--- config.mk ---
export PLATFORM = ihp-sg13g2
export DESIGN_NAME = mux_rr_scheduler
export DESIGN_NICKNAME = d
export VERILOG_FILES = /design/src/rtl/mux_rr_scheduler_pkg.sv /design/src/rtl/mux_rr_scheduler_rr_pick.sv /design/src/rtl/mux_rr_scheduler.sv
export SDC_FILE = /design/constraint.sdc
export NUM_CORES = 1
export LEC_CHECK = 0
export ABC_AREA = 1
export BUFFER_PORTS_ARGS = -buffer_cell sg13g2_buf_2
export CELL_PAD_IN_SITES_DETAIL_PLACEMENT = 1
export CELL_PAD_IN_SITES_GLOBAL_PLACEMENT = 2
export CORE_ASPECT_RATIO = 1.1
export CORE_MARGIN = 20
export CORE_UTILIZATION = 37
export CTS_CLUSTER_SIZE = 7
export DETAILED_ROUTE_END_ITERATION = 10
export GPL_TIMING_DRIVEN = 0
export PLACE_DENSITY_LB_ADDON = 0.1
export SLEW_MARGIN = 20
export SYNTH_ARGS = -nofsm -noshare
export SYNTH_HDL_FRONTEND = slang
export SYNTH_SLANG_ARGS = --single-unit
--- constraint.sdc ---
create_clock -name clk -period 1.3 [get_ports clk]
set_input_delay 0.26 -clock clk [delete_from_list [all_inputs] [get_ports clk]]
set_output_delay 0.26 -clock clk [all_outputs]
set_load 0.005 [all_outputs]
--- src/rtl/mux_rr_scheduler_pkg.sv ---
// Shared definitions for the round-robin mux scheduler: FSM encoding and
// the wrap-around priority pick used by rr_pick.
package mux_rr_scheduler_pkg;

  typedef enum logic {
    ST_IDLE  = 1'b0,
    ST_GRANT = 1'b1
  } state_t;

  // The pick function works on a fixed maximum width so that it can live in the
  // package; callers zero-extend their request/pointer and narrow the result.
  localparam int PICK_MAX_K = 8;
  localparam int PICK_MAX_N = 1 << PICK_MAX_K;

  typedef struct packed {
    logic                  found;
    logic [PICK_MAX_K-1:0] idx;
  } pick_t;

  // First set request bit at or after ptr, scanning upward and wrapping modulo n
  // (n must be a power of two). Scanning from the far end down means the last
  // hit written is the one closest to ptr.
  function automatic pick_t rr_pick_fn(input logic [PICK_MAX_N-1:0] req,
                                       input logic [PICK_MAX_K-1:0] ptr,
                                       input int                    n);
    pick_t                 res;
    logic [PICK_MAX_K-1:0] cand;
    res.found = 1'b0;
    res.idx   = {PICK_MAX_K{1'b0}};
    for (int i = PICK_MAX_N - 1; i >= 0; i--) begin
      cand = PICK_MAX_K'((int'(ptr) + i) & (n - 1));
      if ((i < n) && req[cand]) begin
        res.found = 1'b1;
        res.idx   = cand;
      end else begin
        res = res;
      end
    end
    return res;
  endfunction

endpackage

--- src/rtl/mux_rr_scheduler_rr_pick.sv ---
// Combinational round-robin picker: finds the first requester at or after
// the priority pointer, wrapping around the requester ring.
module rr_pick #(
  parameter int K = 2
) (
  input  logic [(1<<K)-1:0] req,
  input  logic [K-1:0]      ptr,
  output logic              found,
  output logic [K-1:0]      idx
);
  import mux_rr_scheduler_pkg::*;

  localparam int N = 1 << K;

  pick_t pick_s;
  logic  unused_idx_s;

  // Widen to the shared function's size, pick, and narrow the index back to K bits.
  always_comb begin
    pick_s       = rr_pick_fn(PICK_MAX_N'(req), PICK_MAX_K'(ptr), N);
    found        = pick_s.found;
    idx          = pick_s.idx[K-1:0];
    unused_idx_s = ^pick_s.idx;
  end

endmodule

--- src/rtl/mux_rr_scheduler.sv ---
// Round-robin scheduler sharing one 2**K-input mux among 2**K requesters.
// Grants one requester at a time, drives the registered mux select, and
// releases on done, request withdrawal, or the MAX_HOLD limit. A one-cycle
// IDLE bubble always separates consecutive grants.
module mux_rr_scheduler #(
  parameter int K        = 2,
  parameter int MAX_HOLD = 16,
  parameter int CW       = 8
) (
  input  logic              clk,
  input  logic              rst,
  input  logic [(1<<K)-1:0] req,
  input  logic              done,
  output logic [K-1:0]      sel,
  output logic [(1<<K)-1:0] grant,
  output logic              grant_valid,
  output logic              timeout,
  output logic              busy
);
  import mux_rr_scheduler_pkg::*;

  localparam int            N         = 1 << K;
  // Last counter value of a grant; only meaningful when MAX_HOLD is nonzero.
  localparam logic [CW-1:0] HOLD_LAST = CW'(MAX_HOLD - 1);

  state_t        state_r, state_nxt_s;
  logic [K-1:0]  sel_r, sel_nxt_s;
  logic [N-1:0]  grant_r, grant_nxt_s;
  logic          valid_r, valid_nxt_s;
  logic          timeout_r, timeout_nxt_s;
  logic [CW-1:0] cnt_r, cnt_nxt_s;
  logic [K-1:0]  ptr_r, ptr_nxt_s;

  logic          pick_found_s;
  logic [K-1:0]  pick_idx_s;
  logic          limit_hit_s;
  logic          release_s;

  rr_pick #(.K(K)) u_pick (
    .req   (req),
    .ptr   (ptr_r),
    .found (pick_found_s),
    .idx   (pick_idx_s)
  );

  // Release priority: done, then withdrawal of the granted request, then hold limit.
  assign limit_hit_s = (MAX_HOLD != 0) && (cnt_r == HOLD_LAST);
  assign release_s   = done || !req[sel_r] || limit_hit_s;

  // State register.
  always_ff @(posedge clk or posedge rst) begin
    if (rst) begin
      state_r <= ST_IDLE;
    end else begin
      state_r <= state_nxt_s;
    end
  end

  // Next-state logic: grant whenever anyone requests, always fall back to IDLE on release.
  always_comb begin
    state_nxt_s = state_r;
    case (state_r)
      ST_IDLE: begin
        if (pick_found_s) begin
          state_nxt_s = ST_GRANT;
        end else begin
          state_nxt_s = ST_IDLE;
        end
      end
      ST_GRANT: begin
        if (release_s) begin
          state_nxt_s = ST_IDLE;
        end else begin
          state_nxt_s = ST_GRANT;
        end
      end
      default: state_nxt_s = ST_IDLE;
    endcase
  end

  // Output/datapath next values; grant, valid and timeout default to zero so
  // they only assert while actively held or on the forced-release edge.
  always_comb begin
    sel_nxt_s     = sel_r;
    grant_nxt_s   = {N{1'b0}};
    valid_nxt_s   = 1'b0;
    timeout_nxt_s = 1'b0;
    cnt_nxt_s     = {CW{1'b0}};
    ptr_nxt_s     = ptr_r;
    case (state_r)
      ST_IDLE: begin
        if (pick_found_s) begin
          sel_nxt_s   = pick_idx_s;
          grant_nxt_s = {{(N-1){1'b0}}, 1'b1} << pick_idx_s;
          valid_nxt_s = 1'b1;
        end else begin
          sel_nxt_s   = sel_r;
        end
      end
      ST_GRANT: begin
        if (release_s) begin
          // Pointer moves past the released requester; sel keeps its value.
          ptr_nxt_s     = sel_r + K'(1'b1);
          timeout_nxt_s = limit_hit_s && !done && req[sel_r];
        end else begin
          grant_nxt_s   = grant_r;
          valid_nxt_s   = 1'b1;
          cnt_nxt_s     = cnt_r + CW'(1'b1);
        end
      end
      default: begin
        ptr_nxt_s = {K{1'b0}};
      end
    endcase
  end

  // Registered outputs, hold counter and priority pointer.
  always_ff @(posedge clk or posedge rst) begin
    if (rst) begin
      sel_r     <= {K{1'b0}};
      grant_r   <= {N{1'b0}};
      valid_r   <= 1'b0;
      timeout_r <= 1'b0;
      cnt_r     <= {CW{1'b0}};
      ptr_r     <= {K{1'b0}};
    end else begin
      sel_r     <= sel_nxt_s;
      grant_r   <= grant_nxt_s;
      valid_r   <= valid_nxt_s;
      timeout_r <= timeout_nxt_s;
      cnt_r     <= cnt_nxt_s;
      ptr_r     <= ptr_nxt_s;
    end
  end

  assign sel         = sel_r;
  assign grant       = grant_r;
  assign grant_valid = valid_r;
  assign timeout     = timeout_r;
  assign busy        = (state_r == ST_GRANT);

endmodule

# Yosys cells after proc, flatten, opt, wreduce, memory -nomap -nowiden
# Index checks and enable logic that the tools add are counted.
# totals
latch_bits,0
word_cells,52
out_inout_bits,9
mem_bits_ro,0
input_bits,7
ramBits,0
regBits,18
mem_count,0
# op_classes
mul,0
n_reduce_logical,8
n_eq_ne,2
n_mux,24
n_lt_le_gt_ge,5
shift,1
div,0
bitwise_logic,1
add_sub_neg,5
# ops
operator,n
2-bit by 9-bit less-than comparator with 1-bit output (second input constant),4
9-bit two-way mux,4
8-bit two-way mux,2
1-bit binary-select mux with 2-bit select,5
1-bit two-way mux,9
8-bit by 1-bit adder with 8-bit output (second input constant),1
8-bit by 4-bit equality test with 1-bit output (second input constant),1
4-bit two-way mux,2
4-bit one-hot mux with 2 select lines,1
2-bit by 1-bit adder with 2-bit output (second input constant),2
2-bit adder (second input constant),2
2-bit AND reduction,2
1-bit by 2-bit left shift with 4-bit output (first input constant),1
2-bit by 3-bit less-than comparator with 1-bit output (second input constant),1
1-bit logical AND,2
1-bit zero test,2
1-bit logical OR,2
2-bit by 1-bit != test with 1-bit output (second input constant),1
1-bit one-hot mux with 2 select lines,1
1-bit inverter,1

# Logic depth before layout (Yosys ltp)
# Gate-level depths: netlist (run 1).
# logic_depth
word_depth,10
depth_mapped,12

# Cells and area by module
# Synthesis (run 1) repeated with hierarchy kept, for this count alone.
# hier_totals
hier_cells,143
hier_area_um2,2010.4
# by_module_without_submodules
module,cells_per_inst,n_inst,area_per_inst_um2
mux_rr_scheduler,99,1,1578.5
rr_pick,44,1,431.8

# Worst setup path after synthesis (run 1)
# No wires, ideal clock.
# synth_timing
kind,in2reg
startpoint,input port req[1]
endpoint,register cnt_r[2]
path_slack_ns,0.354
path_stages,7
required_time_ns,1.181
t_arrival_ns,0.827
setup_time_ns,0.119
path_cell_list,inv_1 > a21oi_1 > o21ai_1 > a21oi_2 > nand2_2 > nor2_2 > and3_1
# synth_via
elab_chain_cells,7
# synth_rtl
item,line,text
start: declaration,mux_rr_scheduler.sv:12,"input logic [(1<<K)-1:0] req,"
1-bit binary-select mux with 2-bit select,mux_rr_scheduler.sv:48,assign release_s = done || !req[sel_r] || limit_hit_s;
1-bit two-way mux (not written as such),mux_rr_scheduler.sv:48,
1-bit zero test,mux_rr_scheduler.sv:48,
1-bit logical OR (2 in a row),mux_rr_scheduler.sv:48,
8-bit two-way mux,mux_rr_scheduler.sv:101,if (release_s) begin
8-bit two-way mux,mux_rr_scheduler.sv:90,case (state_r)
net cnt_nxt_s[2],mux_rr_scheduler.sv:31,"logic [CW-1:0] cnt_r, cnt_nxt_s;"
end signal: assignment,mux_rr_scheduler.sv:124,cnt_r <= {CW{1'b0}};
end signal: assignment,mux_rr_scheduler.sv:131,cnt_r <= cnt_nxt_s;
end: declaration,mux_rr_scheduler.sv:31,
# The timed path passes the listed nets, and every way through them passes these cells. The select of a mux whose other input is x is not followed.
# A chain may end at the register's enable or synchronous reset.

# Final worst setup path (run 1)
# layout_timing
startpoint,register ptr_r[0]
endpoint,"register grant_r[3], in the netlist grant[3]"
# layout_via
elab_chain_cells,10
# layout_rtl
item,line,text
start: declaration,mux_rr_scheduler.sv:32,"logic [K-1:0] ptr_r, ptr_nxt_s;"
start signal: assignment,mux_rr_scheduler.sv:125,ptr_r <= {K{1'b0}};
start signal: assignment,mux_rr_scheduler.sv:132,ptr_r <= ptr_nxt_s;
2-bit adder,mux_rr_scheduler_pkg.sv:31,cand = PICK_MAX_K'((int'(ptr) + i) & (n - 1));
1-bit binary-select mux with 2-bit select,mux_rr_scheduler_pkg.sv:32,if ((i < n) && req[cand]) begin
1-bit two-way mux (not written as such),mux_rr_scheduler_pkg.sv:32,
9-bit two-way mux (3 in a row),mux_rr_scheduler_pkg.sv:32,
9-bit two-way mux (*),mux_rr_scheduler_pkg.sv:32,
1-bit by 2-bit left shift with 4-bit output,mux_rr_scheduler.sv:94,"grant_nxt_s = {{(N-1){1'b0}}, 1'b1} << pick_idx_s;"
4-bit two-way mux (*),mux_rr_scheduler.sv:92,if (pick_found_s) begin
4-bit one-hot mux with 2 select lines (*),mux_rr_scheduler.sv:90,
end signal: assignment,mux_rr_scheduler.sv:121,grant_r <= {N{1'b0}};
end signal: assignment,mux_rr_scheduler.sv:128,grant_r <= grant_nxt_s;
end: declaration,mux_rr_scheduler.sv:28,"logic [N-1:0] grant_r, grant_nxt_s;"
# Every way passes the cells marked *; elsewhere a longest branch is shown, timed or not. The select of a mux whose other input is x is not followed.

==> results of run 1 <==
==> cell usage in the layout (no fill, tap or decap) <==
| master | synthesis | final |
|---|---|---|
| dfrbpq_1 | 18 | 18 |
| inv_2 | 1 | 1 |
| nand3_1 | 4 | 4 |
| buf_4 | 0 | 6 |
| nand2_2 | 12 | 12 |
| inv_4 | 2 | 2 |
| nand2_1 | 22 | 22 |
| xnor2_1 | 2 | 2 |
| nor2_2 | 7 | 9 |
| nand2b_1 | 2 | 2 |
| nor2b_2 | 2 | 2 |
| and3_1 | 1 | 1 |
| nor2b_1 | 3 | 3 |
| a21oi_1 | 3 | 3 |
| nor4_1 | 1 | 1 |
| inv_1 | 9 | 11 |
| buf_16 | 1 | 1 |
| o21ai_1 | 11 | 11 |
| a21oi_2 | 2 | 2 |
| nor3_1 | 1 | 1 |
| buf_1 | 1 | 4 |
| nor2_1 | 11 | 9 |
| nor3_2 | 4 | 4 |
| buf_2 | 0 | 15 |
| xor2_1 | 2 | 2 |
==> metal layers <==
metal | vias to the layer above | part of all wire
Metal1 | 453 | -
Metal2 | 361 | 0.54
Metal3 | 2 | 0.46
Metal4 | 0 | 0.0028
Metal5 | - | 0
==> area by class of cell <==
cell class | count | area (um^2)
Fill cell | 358 | 2720
Sequential cell | 18 | 881.8
Multi-Input combinational cell | 90 | 872.7
Timing Repair Buffer | 19 | 172.4
Inverter | 12 | 78.02
Clock buffer | 5 | 72.58
Buffer | 2 | 52.62
Clock inverter | 2 | 10.89
==> registers in the layout, summed over array words and instances (netlist names) <==
name / flops
cnt_r: 8
grant: 4
ptr_r: 2
sel: 2
grant_valid: 1
timeout: 1
==> worst max path at each step <==
stage | startpoint | to | slack (ps) | depth (start not counted)
2_1_floorplan | req[1] | cnt_r[2] | 350 | 7
3_3_place_gp | req[1] | cnt_r[5] | 130 | 9
3_5_place_dp | ptr_r[0] | grant[3] | 40 | 10
4_1_cts | ptr_r[0] | grant[3] | 30 | 10
5_1_grt | ptr_r[0] | grant[3] | 30 | 12
6_report | ptr_r[0] | grant[3] | 180 | 12
==> cells by family after synthesis <==
group,Yosys count,synth area share
AO/OA/AOI/OAI,16,0.08309
XOR/XNOR,4,0.03092
AND/OR/NAND/NOR,70,0.3469
buffers and inverters,14,0.06957
flip-flops,18,0.4696
==> critical path: cells and delay by family, from the launching register on <==
kind          cells  cell delay [ps]
flops             1              210
buf+inv           3              240
simple gates      9              560
==> cell usage after synthesis <==
| cell | count |
|---|---|
| nand2_1 | 22 |
| dfrbpq_1 | 18 |
| nand2_2 | 12 |
| nor2_1 | 11 |
| o21ai_1 | 11 |
| inv_1 | 9 |
| nor2_2 | 7 |
| nand3_1 | 4 |
| nor3_2 | 4 |
| a21oi_1 | 3 |
| nor2b_1 | 3 |
| a21oi_2 | 2 |
| inv_4 | 2 |
| nand2b_1 | 2 |
| nor2b_2 | 2 |
| xnor2_1 | 2 |
| xor2_1 | 2 |
| and3_1 | 1 |
| buf_1 | 1 |
| buf_16 | 1 |
| inv_2 | 1 |
| nor3_1 | 1 |
| nor4_1 | 1 |
==> what timing repair did <==
item                                    4_1_cts  5_1_grt
gates resized for setup                       0        4
endpoints found under the setup margin        0        7
setup buffers                                 0        0
==> per-stage QoR <==
step                      hold WS, ps  total power [uW]  area, um^2  utilization  std cells
after global placement          274.4              1799        2014       0.4143        137
after CTS                       274.3              2100        2126       0.4375        148
final                           278.2              2086        2141       0.4405        148
after global routing            277.9              2247        2141       0.4405        148
after floorplan                 260.0              1596        1878            -        122
after detailed placement        279.4              1821        2043       0.4203        141
==> power breakdown <==
part / switching, uW / internal (uW) / total [uW]
Clock: 128 / 146 / 274
Combinational: 458 / 344 / 802
Sequential: 81.4 / 928 / 1010
Total: 668 / 1420 / 2090
==> metrics.md, run 1 <==
| Metric | Value |
|---|---|
| Die Height | `114.7 um` |
| Std-Cell Core Area | `4861 um^2` |
| Crit-path max FO | `8` |
| Number of port buffers | `15` |
| Hold path endpoint | `cnt_r[3]` |
| Global routing Metal3 resource utilization | `0.07016` |
| Cell at the root of the clock tree | `buf_4` |
| Clock tree from TritonCTS | `done` |
| Post-synthesis sequential element count | `18` |
| Largest area contributor in the netlist | `dfrbpq_1` |
| Site Rows | `19` |
| Drt wl/cell | `21.87 um` |
| Detailed Route WL | `3237 um` |
| Total routed wire length on the Metal2 layer | `1744 um` |
| DRC violations left | `0` |
| Hold Startpoint | `done` |
| Remaining number of nets flagged by the antenna check after routing | `0` |
| I/O pin cnt | `16` |
| Slew Viols, Final | `0` |
| Pin count of the biggest net entering global routing | `9` |
| Global-route wire length before repair | `5306 um` |
| Delay of the slowest cell on the worst path | `210 ps` |
| WL Metal3 | `1483 um` |
| Post-synth top area share | `0.4696` |
| Layout Nets | `155` |
| Depth of the worst register-to-register path | `12` |
| Kind of launch point of the worst setup path | `register` |
| Status | `complete, no violations` |
| Clock slew at the register clock pins of the worst setup and hold paths | `40 ps` |
| Global routing usage summed across all routing layers | `0.04141` |
| Synth warn | `1` |
| Clock latency on the worst-skew pair | `190 ps` |
| Vias in the first global route | `899` |
| Area contributors post-synth | `dfrbpq_1 (47%), nand2_1 (8.5%), nand2_2 (7.0%), o21ai_1 (5.3%), nor2_1 (4.3%)` |
| Maximum achievable frequency | `891.5 MHz` |
| Count of distinct cell types in the synthesized netlist | `23` |
| Worst-path cell chain | `buf_16 > buf_4 > inv_4 > nand2_2 > nand2_1 > nand2_1 > nand2_2 > nand2_2 > nand3_1 > nand2_2 > nand3_1 > nand2_1` |
| Weighted congestion at the end of routability-driven global placement | `0.4730` |
| Antenna diode count | `0` |
| Seq/Total Area, Yosys | `0.4696` |
| Slew at the pin closest to its max-slew limit | `228.8 ps` |
| Average vias per placed instance | `5.514` |
| Die Span X | `107.9 um` |
| Min-delay worst type | `in -> reg` |
| Most used cell, CP | `nand2_2` |
| Reg-to-reg slack, setup | `180 ps` |
| Origin of the critical flop-to-flop path | `ptr_r[0]` |
| Setup clock skew after layout | `4.232 ps` |
| Number of max-fanout violations in the final report | `0` |
| Hold Path Depth | `4` |
| Total number of tap cells | `0` |
| Critical path start-end classification | `reg -> reg` |
| Routing usage on Metal2 | `0.09860` |
| Total number of vias | `816` |
| Effective utilization at floorplan | `0.3863` |
| Critical-path top delay cell | `dfrbpq_1` |
| Worst setup slack before clock tree synthesis | `44.51 ps` |
| Finish-stage setup viols | `0` |
| Deepest level of the CTS H-tree | `2` |
| Data arrival at the endpoint of the critical path | `1190 ps` |
| Leakage component of the power | `0.1639 uW` |
| Drt first pass iters | `4` |
| Kind of end point of the critical path | `register` |
| Peak supply drop | `9315 uV` |
| Quantity of hold-fixing buffers added after cts | `0` |
| Metal4 Routed Length | `9 um` |
| Time the final worst path needs with I/O delays and setup | `1122 ps` |
| Power per standard cell area | `974.1 nW/um^2` |
| Setup TNS | `0 ps` |
| Worst path setup slack after routing | `178.3 ps` |
| Capture point of the worst reg-to-reg path | `grant[3]` |
| Number of failing hold endpoints at the final stage | `0` |
| WP data required | `1370 ps` |
| Cell area after technology mapping | `1878 um^2` |
| Mapped Nets | `129` |
| Number of antenna violations at the first check in global routing | `0` |
| Final cycle utilization of the critical path | `0.8629` |
| Synthesized area per cell | `15.39 um^2` |
| Detailed Place HPWL | `2687 um` |
| Worst relative slew slack | `0.9088` |
| Metal4 track utilization from global routing | `0` |
| Sink Count | `18` |
| Ratio of cells with drive above 1 in the final layout | `0.3649` |
| Gate count after technology mapping | `122` |
| Die footprint | `12,380 um^2` |
| Initial detailed-routing violation count | `18` |
| Setup repair after global routing missed its margin | `false` |
| Max Root-Sink Buffers | `2` |
| Max-capacitance violation count | `0` |
| Layout area overhead | `14.01%` |
| Number of buffers inserted during clock tree synthesis | `5` |
| Total congestion overflow after global routing | `0` |
| Global-route layer with the greatest usage | `Metal2` |
Power figures use the tool's default switching activity.
==> run 2: changes to the inputs <==
- CORE_UTILIZATION: 37 -> 39
- GPL_ROUTABILITY_DRIVEN: not set -> 1
- clock period: 1.3 -> 1.4 ns (I/O delays scaled with it)
==> run 2 against run 1 <==
Hold slack improved by 9.2 ps; sequential power fell by 8%; total power fell by 11%; register-to-register slack barely moved; critical path depth did not move; highest routed layer is now Metal3; clock skew barely moved; first-iteration DRC count rose by 5.6%; non-clock buffer count fell by 1; critical path type unchanged; core utilization rose by 2.8 points; worst setup slack improved by 11 ps.
==> metrics.md, run 2 (synthesized netlist as in run 1, its figures left out) <==
| Metric | Value |
|---|---|
| Status | `complete, no violations` |
| Layout Nets | `154` |
| Delay of the slowest cell on the worst path | `220 ps` |
| Ratio of cells with drive above 1 in the final layout | `0.3537` |
| Max FFs per register | `8` |
| WP data required | `1470 ps` |
| Hold Path Depth | `4` |
| Remaining number of nets flagged by the antenna check after routing | `0` |
| Origin of the critical flop-to-flop path | `ptr_r[0]` |
| Hold Startpoint | `done` |
| DRC violations left | `0` |
| Setup clock skew after layout | `4.546 ps` |
| Internal Pwr Total | `1243 uW` |
| Cell at the root of the clock tree | `buf_2` |
| Total number of vias | `804` |
| Clock group share of total power | `0.101` |
| Data arrival at the endpoint of the critical path | `1280 ps` |
| Most frequent cells in the layout | `nand2_1 (22), buf_2 (21), dfrbpq_1 (18), nand2_2 (12)` |
| Number of buffers inserted during clock tree synthesis | `5` |
| Slew at the pin closest to its max-slew limit | `237.4 ps` |
| Fraction of power consumed by combinational cells | `0.395` |
| Area of the multi-input gates | `865.5 um^2` |
| Crit-path max FO | `8` |
| Finish-stage setup viols | `0` |
| Global-route wire length before repair | `5572 um` |
| Antenna diode count | `0` |
| Peak supply drop | `10,470 uV` |
| Sequential share of power | `0.504` |
| Die footprint | `11,970 um^2` |
| Power dissipated by switching net loads | `611.2 uW` |
| Critical-path top delay cell | `dfrbpq_1` |
| Setup repair after global routing missed its margin | `false` |
| Hold path endpoint | `cnt_r[3]` |
| Std-Cell Core Area | `4474 um^2` |
| Most used cell, CP | `nand2_2` |
| Final cycle utilization of the critical path | `0.8651` |
| Number of antenna violations at the first check in global routing | `0` |
| Worst relative slew slack | `0.9053` |
| Max Root-Sink Buffers | `2` |
| Detailed Route WL | `3279 um` |
| Total number of tap cells | `0` |
| Most flop-heavy register | `cnt_r` |
| Finished layout cell area | `2094 um^2` |
| Kind of end point of the critical path | `register` |
| Effective utilization at floorplan | `0.4197` |
| Die Span X | `106.2 um` |
| Depth of the worst register-to-register path | `12` |
| Maximum achievable frequency | `825.6 MHz` |
| Min-delay worst type | `in -> reg` |
| Power per standard cell area | `885.7 nW/um^2` |
| Site Rows | `18` |
| Drt first pass iters | `3` |
| Deepest level of the CTS H-tree | `2` |
| Reg-to-reg slack, setup | `190 ps` |
| Number of max-fanout violations in the final report | `0` |
| Setup TNS | `0 ps` |
| I/O pin cnt | `16` |
| Fillcell total | `323` |
| Clock tree from TritonCTS | `done` |
| Global routing usage summed across all routing layers | `0.04330` |
| Total congestion overflow after global routing | `0` |
| Leading cell type in the layout, fill and taps excluded | `nand2_1` |
| Weighted congestion at the end of routability-driven global placement | `0.4913` |
| Clock latency on the worst-skew pair | `190 ps` |
| Switching power share of the total | `0.3296` |
| Sink Count | `18` |
| Worst-path cell chain | `buf_16 > buf_2 > inv_4 > nand2_2 > nand2_1 > nand2_1 > nand2_2 > nand2_2 > nand3_1 > nand2_2 > nand3_1 > nand2_1` |
| Drt wl/cell | `22.31 um` |
| Max-capacitance violation count | `0` |
| Vias in the first global route | `930` |
| Time the final worst path needs with I/O delays and setup | `1211 ps` |
| Pin count of the biggest net entering global routing | `9` |
| Initial detailed-routing violation count | `19` |
| Detailed Place HPWL | `2721 um` |
| Number of failing hold endpoints at the final stage | `0` |
| Number of port buffers | `15` |
| Capture point of the worst reg-to-reg path | `grant[3]` |
| Worst hold slack across all endpoints | `287.4 ps` |
| Average vias per placed instance | `5.469` |
| Quantity of hold-fixing buffers added after cts | `0` |
| Leakage component of the power | `0.1449 uW` |
| Kind of launch point of the worst setup path | `register` |
| Footprint of the flip-flops and latches | `881.8 um^2` |
| Clock slew at the register clock pins of the worst setup and hold paths | `60 ps` |
| Die Height | `112.8 um` |
| Placed instance area | `2036 um^2` |
| Critical path start-end classification | `reg -> reg` |
| Layout area overhead | `11.50%` |
| Slew Viols, Final | `0` |
==> run 2: power groups by stage <==
stage,combinational (uW),clock [uW],sequential (uW)
after floorplan,551,0,931
after global placement,715,0,949
after detailed placement,745,0,949
after CTS,746,195,938
after global routing,844,215,946
final,732,188,934
==> run 2: metrics by stage <==
| step | power, uW | std cells | utilization | setup WS [ps] |
|---|---|---|---|---|
| after floorplan | 1482 | 122 | - | 434.0 |
| after global placement | 1663 | 137 | 0.4501 | 245.3 |
| after detailed placement | 1694 | 140 | 0.4550 | 91.81 |
| after CTS | 1879 | 147 | 0.4676 | 69.72 |
| after global routing | 2004 | 147 | 0.4680 | 33.96 |
| final | 1855 | 147 | 0.4680 | 188.8 |
==> run 2: worst max path at each step <==
stage                  start        to  slack, ps  cells past startpoint
floorplan             req[1]  cnt_r[2]        430                      7
global placement      req[1]  cnt_r[2]        250                      8
detailed placement  ptr_r[0]  grant[3]         90                     12
CTS                 ptr_r[0]  grant[3]         70                     10
global route        ptr_r[0]  grant[3]         30                     12
finish              ptr_r[0]  grant[3]        190                     12
==> run 2: layout make-up <==
class                           count  share of cell area
Clock buffer                        5             0.02166
Inverter                           12             0.03726
Clock inverter                      2            0.005199
Timing Repair Buffer               18             0.07626
Multi-Input combinational cell     90              0.4133
Sequential cell                    18              0.4211
Buffer                              2             0.02513
==> run 2: worst max-delay path, delay by kind of cell, from the launching register on <==
family | cells | cell delay, ps
flops | 1 | 220
simple gates | 9 | 590
buf+inv | 3 | 290
==> run 2: routing by layer <==
metal	up-vias	global-route usage	routed length, um
Metal5	-	0	0
Metal4	0	0	0
Metal2	356	0.1041	1761
Metal3	0	0.07280	1517
Metal1	448	-	-
==> run 2: what timing repair did <==
| item | CTS | global route |
|---|---|---|
| setup buffers | 0 | 0 |
| endpoints found under the setup margin | 0 | 5 |
| gates resized for setup | 0 | 1 |
==> run 3: changes to the inputs <==
- ABC_AREA: 1 -> 0
- CORE_ASPECT_RATIO: 1.1 -> not set
- CORE_UTILIZATION: 39 -> 40
==> run 3 against run 2 <==
Non-clock buffer count is 1 lower; core utilization is 1.2 points higher; hold slack better by 13 ps; sequential share of layout area is 5.9 points higher; maximum frequency is 21% higher; global-route usage is 0.39 points lower; via count is 15% lower; clock-buffer cell count stayed put; clock power hardly changed; critical path depth is 8 lower; wire length is 17% lower; total power is 19% lower; largest cell class unchanged; highest routed layer is now Metal4.
==> metrics.md, run 3 <==
| Metric | Value |
|---|---|
| Number of antenna violations at the first check in global routing | `0` |
| Total congestion overflow after global routing | `0` |
| Mapped Nets | `97` |
| Post-synth top cells | `dfrbpq_1 (18), nor2_1 (11), o21ai_1 (9)` |
| Number of failing hold endpoints at the final stage | `0` |
| Global-route wire length before repair | `4644 um` |
| Site Rows | `16` |
| Effective utilization at floorplan | `0.4257` |
| Clock latency on the worst-skew pair | `190 ps` |
| Die Span X | `103.9 um` |
| Setup TNS | `0 ps` |
| Data arrival at the endpoint of the critical path | `1090 ps` |
| Max Root-Sink Buffers | `2` |
| Setup repair after global routing missed its margin | `false` |
| Pin count of the biggest net entering global routing | `9` |
| Die Height | `103.9 um` |
| Post-layout instance count excluding filler cells | `114` |
| Max FFs per register | `8` |
| Critical-path top delay cell | `mux4_1` |
| DRC violations left | `0` |
| Seq/Total Area, Yosys | `0.5406` |
| Placed Cells | `107` |
| Sink Count | `18` |
| Number of port buffers | `15` |
| Slew at the pin closest to its max-slew limit | `247.7 ps` |
| Worst relative slew slack | `0.9012` |
| Delay of the slowest cell on the worst path | `240 ps` |
| Clock tree from TritonCTS | `done` |
| Total number of vias | `687` |
| Remaining number of nets flagged by the antenna check after routing | `0` |
| Std-Cell Core Area | `3832 um^2` |
| Peak supply drop | `4752 uV` |
| Most frequent cells in the layout | `buf_2 (20), dfrbpq_1 (18), nor2_1 (11), o21ai_1 (9), inv_1 (8)` |
| Kind of end point of the critical path | `register` |
| Antenna diode count | `0` |
| Count of distinct cell types in the synthesized netlist | `24` |
| Post-cts gate resize count | `0` |
| Area contributors post-synth | `dfrbpq_1 (54%), xor2_1 (5.3%), o21ai_1 (5.0%), nor2_1 (4.9%), mux2_1 (3.3%)` |
| Power per standard cell area | `817.2 nW/um^2` |
| Finish-stage setup viols | `0` |
| Post-synthesis sequential element count | `18` |
| Detailed Route WL | `2733 um` |
| Slew Viols, Final | `0` |
| Layout area overhead | `12.68%` |
| I/O pin cnt | `16` |
| Number of max-fanout violations in the final report | `0` |
| Crit-path max FO | `4` |
| Number of buffers inserted by post-CTS setup repair | `0` |
| Time the final worst path needs with I/O delays and setup | `1004 ps` |
| Quantity of hold-fixing buffers added after cts | `0` |
| Weighted congestion at the end of routability-driven global placement | `0.4897` |
| Global routing usage summed across all routing layers | `0.03944` |
| Worst setup slack before clock tree synthesis | `287.1 ps` |
| Worst path setup slack after routing | `395.7 ps` |
| Initial detailed-routing violation count | `53` |
| Synthesized area per cell | `18.12 um^2` |
| Maximum achievable frequency | `995.7 MHz` |
| Critical path start-end classification | `reg -> reg` |
| Vias in the first global route | `759` |
| Synth warn | `1` |
| Gate count after technology mapping | `90` |
| Leakage component of the power | `0.1209 uW` |
| WP data required | `1480 ps` |
| Detailed Place HPWL | `2141 um` |
| Fin util | `0.4796` |
| Max-capacitance violation count | `0` |
| Final cycle utilization of the critical path | `0.7174` |
| Drt first pass iters | `4` |
| Sum of internal, switching and leakage power | `1502 uW` |
| Leading cell type in the layout, fill and taps excluded | `buf_2` |
| Global-route layer with the greatest usage | `Metal2` |
| Total number of tap cells | `0` |
| Most flop-heavy register | `cnt_r` |
| Cell area after technology mapping | `1631 um^2` |
| Setup clock skew after layout | `7.110 ps` |
| Number of buffers inserted during clock tree synthesis | `5` |
| Die footprint | `10,790 um^2` |
| Clock slew at the register clock pins of the worst setup and hold paths | `60 ps` |
| Post-synth top area share | `0.5406` |
| Kind of launch point of the worst setup path | `register` |
| Drt wl/cell | `23.97 um` |
| Ratio of cells with drive above 1 in the final layout | `0.1930` |
| Most common flop cell mapped by yosys | `dfrbpq_1` |
| Global routing Metal3 resource utilization | `0.05180` |
| Worst-path cell chain | `mux4_1 > nand2b_2 > o21ai_1 > mux2_1` |
| Status | `complete, no violations` |
| Largest area contributor in the netlist | `dfrbpq_1` |
| Library cell with the highest instance count after synthesis | `dfrbpq_1` |
| Min-delay worst type | `reg -> reg` |
| Layout Nets | `121` |
| Cell at the root of the clock tree | `buf_2` |
| Routing usage on Metal2 | `0.1148` |
| Deepest level of the CTS H-tree | `2` |
| Average vias per placed instance | `6.026` |
| Metal4 track utilization from global routing | `0` |
[run 3: cell type report]
type                    instances  area, um^2
clock buffers                   5       45.36
clock inverters                 2       10.89
plain buffers                   2       30.84
fillers                       269        1994
flip-flops and latches         18       881.8
repair buffers                 17       150.6
inverters                       6       32.66
multi-input cells              64       685.8
[run 3: final timing paths]
| check | from | endpoint | slack [ps] | cells after the start |
|---|---|---|---|---|
| setup reg to reg | sel[0] | ptr_r[1] | 400 | 4 |
| max in group asynchronous | rst | cnt_r[6] | 760 | 3 |
| min in group asynchronous | rst | grant[2] | 340 | 2 |
| hold / removal | grant[1] | grant[1] | 300 | 2 |
| hold reg to reg | grant[1] | grant[1] | 300 | 2 |
| setup / recovery | sel[0] | ptr_r[1] | 400 | 4 |
[run 3: kinds of logic (layout without fill, tap and decap cells)]
kind of cell,Yosys count,in the layout,share of synthesized area
AO/OA/AOI/OAI,13,13,0.08009
XOR/XNOR,8,8,0.07119
buffers and inverters,8,32,0.03893
flip-flops,18,18,0.5406
multiplexers,4,4,0.05673
AND/OR/NAND/NOR,39,39,0.2125
[run 3: through the flow]
step	cell area (um^2)	hold WS (ps)
after global routing	1838	324.8
after detailed placement	1782	289.5
after global placement	1767	285.6
final	1838	300.1
after floorplan	1631	274.4
after CTS	1838	306.7
[run 3: critical path, delay by kind of cell (launching register included)]
family | cells | cell delay [ps]
AND/OR/NAND/NOR | 1 | 50
AO/OA/AOI/OAI | 1 | 180
multiplexers | 2 | 440
flip-flops | 1 | 220
[run 3: per-layer routing]
layer,up-vias,wire [um]
Metal1,368,-
Metal4,0,9
Metal3,4,1056
Metal5,-,0
Metal2,315,1667
[run 3: power breakdown]
group | switching, uW | internal (uW) | total (uW)
registers | 79.3 | 866 | 945
logic | 166 | 202 | 368
clock network | 114 | 75.3 | 189
